File: config.mk
export PLATFORM = asap7
export DESIGN_NAME = rgbw_serial_rx
export DESIGN_NICKNAME = d
export VERILOG_FILES = /design/src/rtl/rgbw_serial_rx.sv
export SDC_FILE = /design/constraint.sdc
export NUM_CORES = 1
export LEC_CHECK = 0
export ABC_CLOCK_PERIOD_IN_PS = 339
export BUFFER_PORTS_ARGS = -buffer_cell BUFx2_ASAP7_75t_R
export CAP_MARGIN = 25
export CORE_ASPECT_RATIO = 1.25
export CORE_MARGIN = 1.2
export CORE_UTILIZATION = 40
export CORNER = TC
export DETAILED_ROUTE_END_ITERATION = 7
export PLACE_DENSITY = 0.63
export REMOVE_ABC_BUFFERS = 1
export SLEW_MARGIN = 30
export SYNTH_ARGS = -nofsm -noshare
export SYNTH_HDL_FRONTEND = slang
export SYNTH_SLANG_ARGS = --single-unit
File: constraint.sdc
# times in ps, capacitances in fF
create_clock -name clk -period 339 [get_ports clk]
set_clock_uncertainty 15 [all_clocks]
set_input_delay 50.85 -clock clk [delete_from_list [all_inputs] [get_ports clk]]
set_output_delay 50.85 -clock clk [all_outputs]
set_load 0.5 [all_outputs]
File: src/rtl/rgbw_serial_rx.sv
// rgbw_serial_rx: SK6812RGBW single-wire decoder that feeds the write port of an async FIFO.
// Define RGBW_RX_GLITCH_CHECK_EN to flag and drop words that contain a too-short high pulse.
module rgbw_serial_rx #(
    parameter int DATA_SIZE       = 32,
    parameter int RGBW_BIT_THRESH = 3,
    parameter int RGBW_MIN_HIGH   = 2,
    parameter int RGBW_STR_RST    = 20,
    parameter int COUNTER_MAX     = 7800
) (
    input  logic                 clk,
    input  logic                 rst,
    input  logic                 in_sig,
    input  logic                 in_wr_fifo_full,
    output logic                 out_wr_fifo_en,
    output logic [DATA_SIZE-1:0] out_wr_fifo_data,
    output logic                 out_frame_done,
    output logic                 out_err_overflow,
    output logic                 out_err_glitch
);
    localparam int CW = $clog2(COUNTER_MAX + 1);
    localparam int BW = $clog2(DATA_SIZE);

    localparam logic [CW-1:0] CNT_MAX    = CW'(COUNTER_MAX);
    localparam logic [CW-1:0] BIT_THRESH = CW'(RGBW_BIT_THRESH);
    localparam logic [CW-1:0] STR_RST    = CW'(RGBW_STR_RST);
    localparam logic [BW-1:0] LAST_BIT   = BW'(DATA_SIZE - 1);

    localparam logic [1:0] ST_SYNC = 2'd0;
    localparam logic [1:0] ST_IDLE = 2'd1;
    localparam logic [1:0] ST_HIGH = 2'd2;
    localparam logic [1:0] ST_LOW  = 2'd3;

    // A minimum at or above the 1-threshold would turn every legal 0 bit into a glitch.
    if (RGBW_MIN_HIGH >= RGBW_BIT_THRESH) begin : g_bad_min_high
        $error("RGBW_MIN_HIGH must be below RGBW_BIT_THRESH");
    end

    logic [1:0]           state;
    logic                 sync1;
    logic                 s_sig;
    logic                 sig_d;
    logic                 rise;
    logic                 fall;
    logic [CW-1:0]        cnt;
    logic [BW-1:0]        bit_cnt;
    logic [DATA_SIZE-2:0] shift;
    logic                 bit_val;
    logic [DATA_SIZE-1:0] word;

    assign rise    = s_sig & ~sig_d;
    assign fall    = ~s_sig & sig_d;
    assign bit_val = (cnt >= BIT_THRESH);
    // Only DATA_SIZE-1 bits are stored; the deciding bit joins them on the completing edge.
    assign word    = {shift, bit_val};

    always_ff @(posedge clk) begin
        if (!rst) begin
            sync1 <= 1'b0;
            s_sig <= 1'b0;
            sig_d <= 1'b0;
        end else begin
            sync1 <= in_sig;
            s_sig <= sync1;
            sig_d <= s_sig;
        end
    end

    // Restarts at 1 on an edge, so cnt is the number of clocks the current level has lasted.
    always_ff @(posedge clk) begin
        if (!rst) begin
            cnt <= '0;
        end else if (rise || fall) begin
            cnt <= CW'(1);
        end else if (cnt != CNT_MAX) begin
            cnt <= cnt + CW'(1);
        end
    end

`ifdef RGBW_RX_GLITCH_CHECK_EN
    localparam logic [CW-1:0] MIN_HIGH = CW'(RGBW_MIN_HIGH);
`else
    assign out_err_glitch = 1'b0;
`endif

    always_ff @(posedge clk) begin
        if (!rst) begin
            state            <= ST_SYNC;
            bit_cnt          <= '0;
            shift            <= '0;
            out_wr_fifo_en   <= 1'b0;
            out_wr_fifo_data <= '0;
            out_frame_done   <= 1'b0;
            out_err_overflow <= 1'b0;
`ifdef RGBW_RX_GLITCH_CHECK_EN
            out_err_glitch   <= 1'b0;
`endif
        end else begin
            out_wr_fifo_en <= 1'b0;
            out_frame_done <= 1'b0;
            case (state)
                ST_SYNC: begin
                    if (!s_sig && !fall && cnt >= STR_RST) begin
                        state <= ST_IDLE;
                    end
                end
                ST_IDLE: begin
                    if (rise) begin
                        state <= ST_HIGH;
                    end
                end
                ST_HIGH: begin
                    if (fall) begin
`ifdef RGBW_RX_GLITCH_CHECK_EN
                        if (cnt < MIN_HIGH) begin
                            out_err_glitch <= 1'b1;
                            bit_cnt        <= '0;
                            state          <= ST_SYNC;
                        end else
`endif
                        begin
                            shift <= word[DATA_SIZE-2:0];
                            state <= ST_LOW;
                            if (bit_cnt == LAST_BIT) begin
                                bit_cnt <= '0;
                                if (in_wr_fifo_full) begin
                                    out_err_overflow <= 1'b1;
                                end else begin
                                    out_wr_fifo_en   <= 1'b1;
                                    out_wr_fifo_data <= word;
                                end
                            end else begin
                                bit_cnt <= bit_cnt + BW'(1);
                            end
                        end
                    end
                end
                default: begin
                    if (rise) begin
                        state <= ST_HIGH;
                    end else if (cnt >= STR_RST) begin
                        out_frame_done <= 1'b1;
                        bit_cnt        <= '0;
                        state          <= ST_IDLE;
                    end
                end
            endcase
        end
    end
endmodule
==> flow_metrics.env <==
export IMPL_peakVddDrop_mv=3.45
export IMPL_hold_path_class="input pin to flip-flop"
export IMPL_holdWs_ps=4.76
export IMPL_die_area_um2=198
export IMPL_p_leak_nw=60.4
export IMPL_finalHoldViolCount=0
export IMPL_grt_pass1_wl_um=1500
export IMPL_synth_seq_area_share_pct=47.7
export IMPL_status="finished clean"
export IMPL_finalCritPeriodShare_pct=94.1
export IMPL_worstSkewPairLatency_ps=63
export IMPL_wl_um=892
export IMPL_cts_made_buffers=9
export IMPL_num_nets_final=446
export IMPL_setup_violations_final=0
export IMPL_grt_max_degree=38
export IMPL_final_cell_area_um2=59.8
export IMPL_arrival_ps=355
export IMPL_cts_tree="done"
export IMPL_core_area_um2=132
export IMPL_seqCellArea_um2=26.0
export IMPL_combPwrFrac_pct=2.8
export IMPL_fmax_mhz=3130
export IMPL_yosys_warnings=1
export IMPL_swShare_pct=22.2
export IMPL_avgViaCountPerCell=6.52
export IMPL_fill_cells=712
export IMPL_synth_seq_cells=89
export IMPL_async_flop_share_pct=0
export IMPL_setup_tns_ps=0
export IMPL_grt_pass1_vias=3333
export IMPL_holdPathStages=3
export IMPL_relSlewSlack_pct=61.6
export IMPL_start_util_pct=41.4
export IMPL_finalMaxSlewViolations=0
export IMPL_clkPwrFrac_pct=35.0
export IMPL_synth_area_um2=54.5
export IMPL_maxCapViolCount=0
export IMPL_die_h_um=15.4
export IMPL_synthCells=415
export IMPL_m4_length_um=46
export IMPL_yosys_area_top_type="DFFHQNx1"
export IMPL_yosysMostFrequentCell="DFFHQNx1"
export IMPL_final_util_pct=45.5
export IMPL_tightest_slew_ps=123
export IMPL_hp_start="in_sig"
export IMPL_drive_gt1_share_pct=35.8
export IMPL_clk_path_buf_depth=2
export IMPL_critPathLaunch="s_sig"
export IMPL_htree_num_levels=3
export IMPL_synthDistinctLibCells=31
export IMPL_cp_start_kind="flip-flop"
export IMPL_num_rows=47
export IMPL_timing_rr_start="s_sig"
export IMPL_wl_per_cell_um=1.65
export IMPL_port_buffers=38
export IMPL_area_delta_synth_final_pct=9.88
export IMPL_intPower_uw=390
export IMPL_vias=3530
export IMPL_end_kind="flip-flop"
export IMPL_multiInputGateArea_um2=22.5
export IMPL_rsz0062_at_grt="false"
export IMPL_synth_top_area_share_pct=47.7
export IMPL_hold_buffers=1
export IMPL_rr_worst_depth=5
export IMPL_crit_type="flip-flop to flip-flop"
export IMPL_antennaDiodeCount=0
export IMPL_die_w_um=12.8
export IMPL_track_usage_pct=5.59
export IMPL_io_pins=40
export IMPL_dpl_cell_area_um2=58.2
export IMPL_clk_pin_slew_ps=26
export IMPL_ys_flop_type="DFFHQNx1"
export IMPL_period_needed_ps=319
export IMPL_drc_errors=0
export IMPL_dr_wl_m3_um=443
export IMPL_avgSynthCellArea_um2=0.131
export IMPL_m2_length_um=380
export IMPL_drtIter0Drc=165
export IMPL_drtAntennaViolNets=0
export IMPL_drtPass1Iterations=3
export IMPL_hpwl_um=591
export IMPL_gp_congestion=0.527
export IMPL_synth_area_leaders="DFFHQNx1 (48%), OA211x2 (14%), AO21x1 (11%)"
export IMPL_p_sw_uw=112
export IMPL_power_uw=502
export IMPL_p_per_area_nw_per_um2=8390
export IMPL_worst_endpoint_required_ps=375
export IMPL_postCtsSetupRepairBufs=0
export IMPL_yosys_top_cells_count="DFFHQNx1 (89), INVx1 (77), AO21x1 (66)"
export IMPL_cts_resized=0
export IMPL_clock_sinks=89
export IMPL_grt_ovfl_total=0
export IMPL_crit_fanout=36
export IMPL_clockRootBuffer="BUFx4"
export IMPL_pwr_share_seq_pct=62.2
path summary, 6_finish.rpt:
path                                       endpoint  slack [ps]
worst min-delay path                          sync1           5
worst max-delay path            out_wr_fifo_data[8]          20
worst max register to register  out_wr_fifo_data[8]          20
worst min register to register                s_sig          33
through the flow:
step	instances	setup WS, ps
3_5_place_dp	524	24.0
5_1_grt	541	8.66
2_1_floorplan	383	-57.1
6_report	541	20.0
4_1_cts	541	23.9
3_3_place_gp	524	26.9
cell families (layout without fill, tap and decap cells):
kind of cell | after synthesis | after routing | share of synthesized area, %
flip-flops | 89 | 89 | 47.7
XOR/XNOR | 5 | 5 | 1.47
AND/OR/NAND/NOR | 64 | 64 | 11.4
other | 1 | 1 | 0.0803
AO/OA/AOI/OAI | 147 | 147 | 28.4
buffers and inverters | 109 | 141 | 10.9
per-layer routing:
metal	vias to the layer above	global-route usage, %	part of all wire (%)
M1	1464	-	-
M2	1924	12.7	43
M3	115	11.3	50
M4	27	1.52	5.2
M5	0	1.61	2.5
M6	0	0	0
M7	-	0	0
power by group through the flow:
stage | logic [mW] | registers (mW) | clock network, mW
finish | 0.0142 | 0.312 | 0.175
CTS | 0.0142 | 0.312 | 0.177
global placement | 0.0139 | 0.326 | 0
global route | 0.0150 | 0.312 | 0.186
floorplan | 0.00830 | 0.326 | 0
detailed placement | 0.0140 | 0.326 | 0
worst max-delay path, cell delays in order, from the launching register on:
cell	delay, ps
DFFHQNx1	73
AND2x2	48
AND2x4	43
NAND2x1	24
BUFx3	43
OA211x2	43
final cells by class:
type,count,area share [%]
repair buffers,48,6.07
flip-flops and latches,89,43.4
clock inverters,1,0.171
multi-input cells,216,37.6
clock buffers,15,2.49
inverters,77,5.63
well taps,94,4.58
tie cells,1,0.0731
flip-flops by register name, indices dropped and copies added (netlist names):
name,count
bit_cnt,5
cnt,13
out_err_overflow,1
out_frame_done,1
out_wr_fifo_data,32
out_wr_fifo_en,1
s_sig,1
shift,31
sig_d,1
state,2
sync1,1
layout by cell type (no fill, tap or decap), drive strengths merged, types with 2 or more instances in the layout:
cell type / synthesis / routed
AND3: 13 / 13
XOR2: 3 / 3
OR2: 4 / 4
OA21: 7 / 7
AND2: 9 / 9
AND4: 7 / 7
OR4: 6 / 6
NOR2: 4 / 4
INV: 77 / 78
NAND2: 10 / 10
OAI21: 4 / 4
OA211: 65 / 65
XNOR2: 2 / 2
DFFHQN: 89 / 89
OR5: 2 / 2
BUF: 32 / 63
AO21: 66 / 66
OR3: 7 / 7
Note: power is estimated with default switching activity, not from simulation.
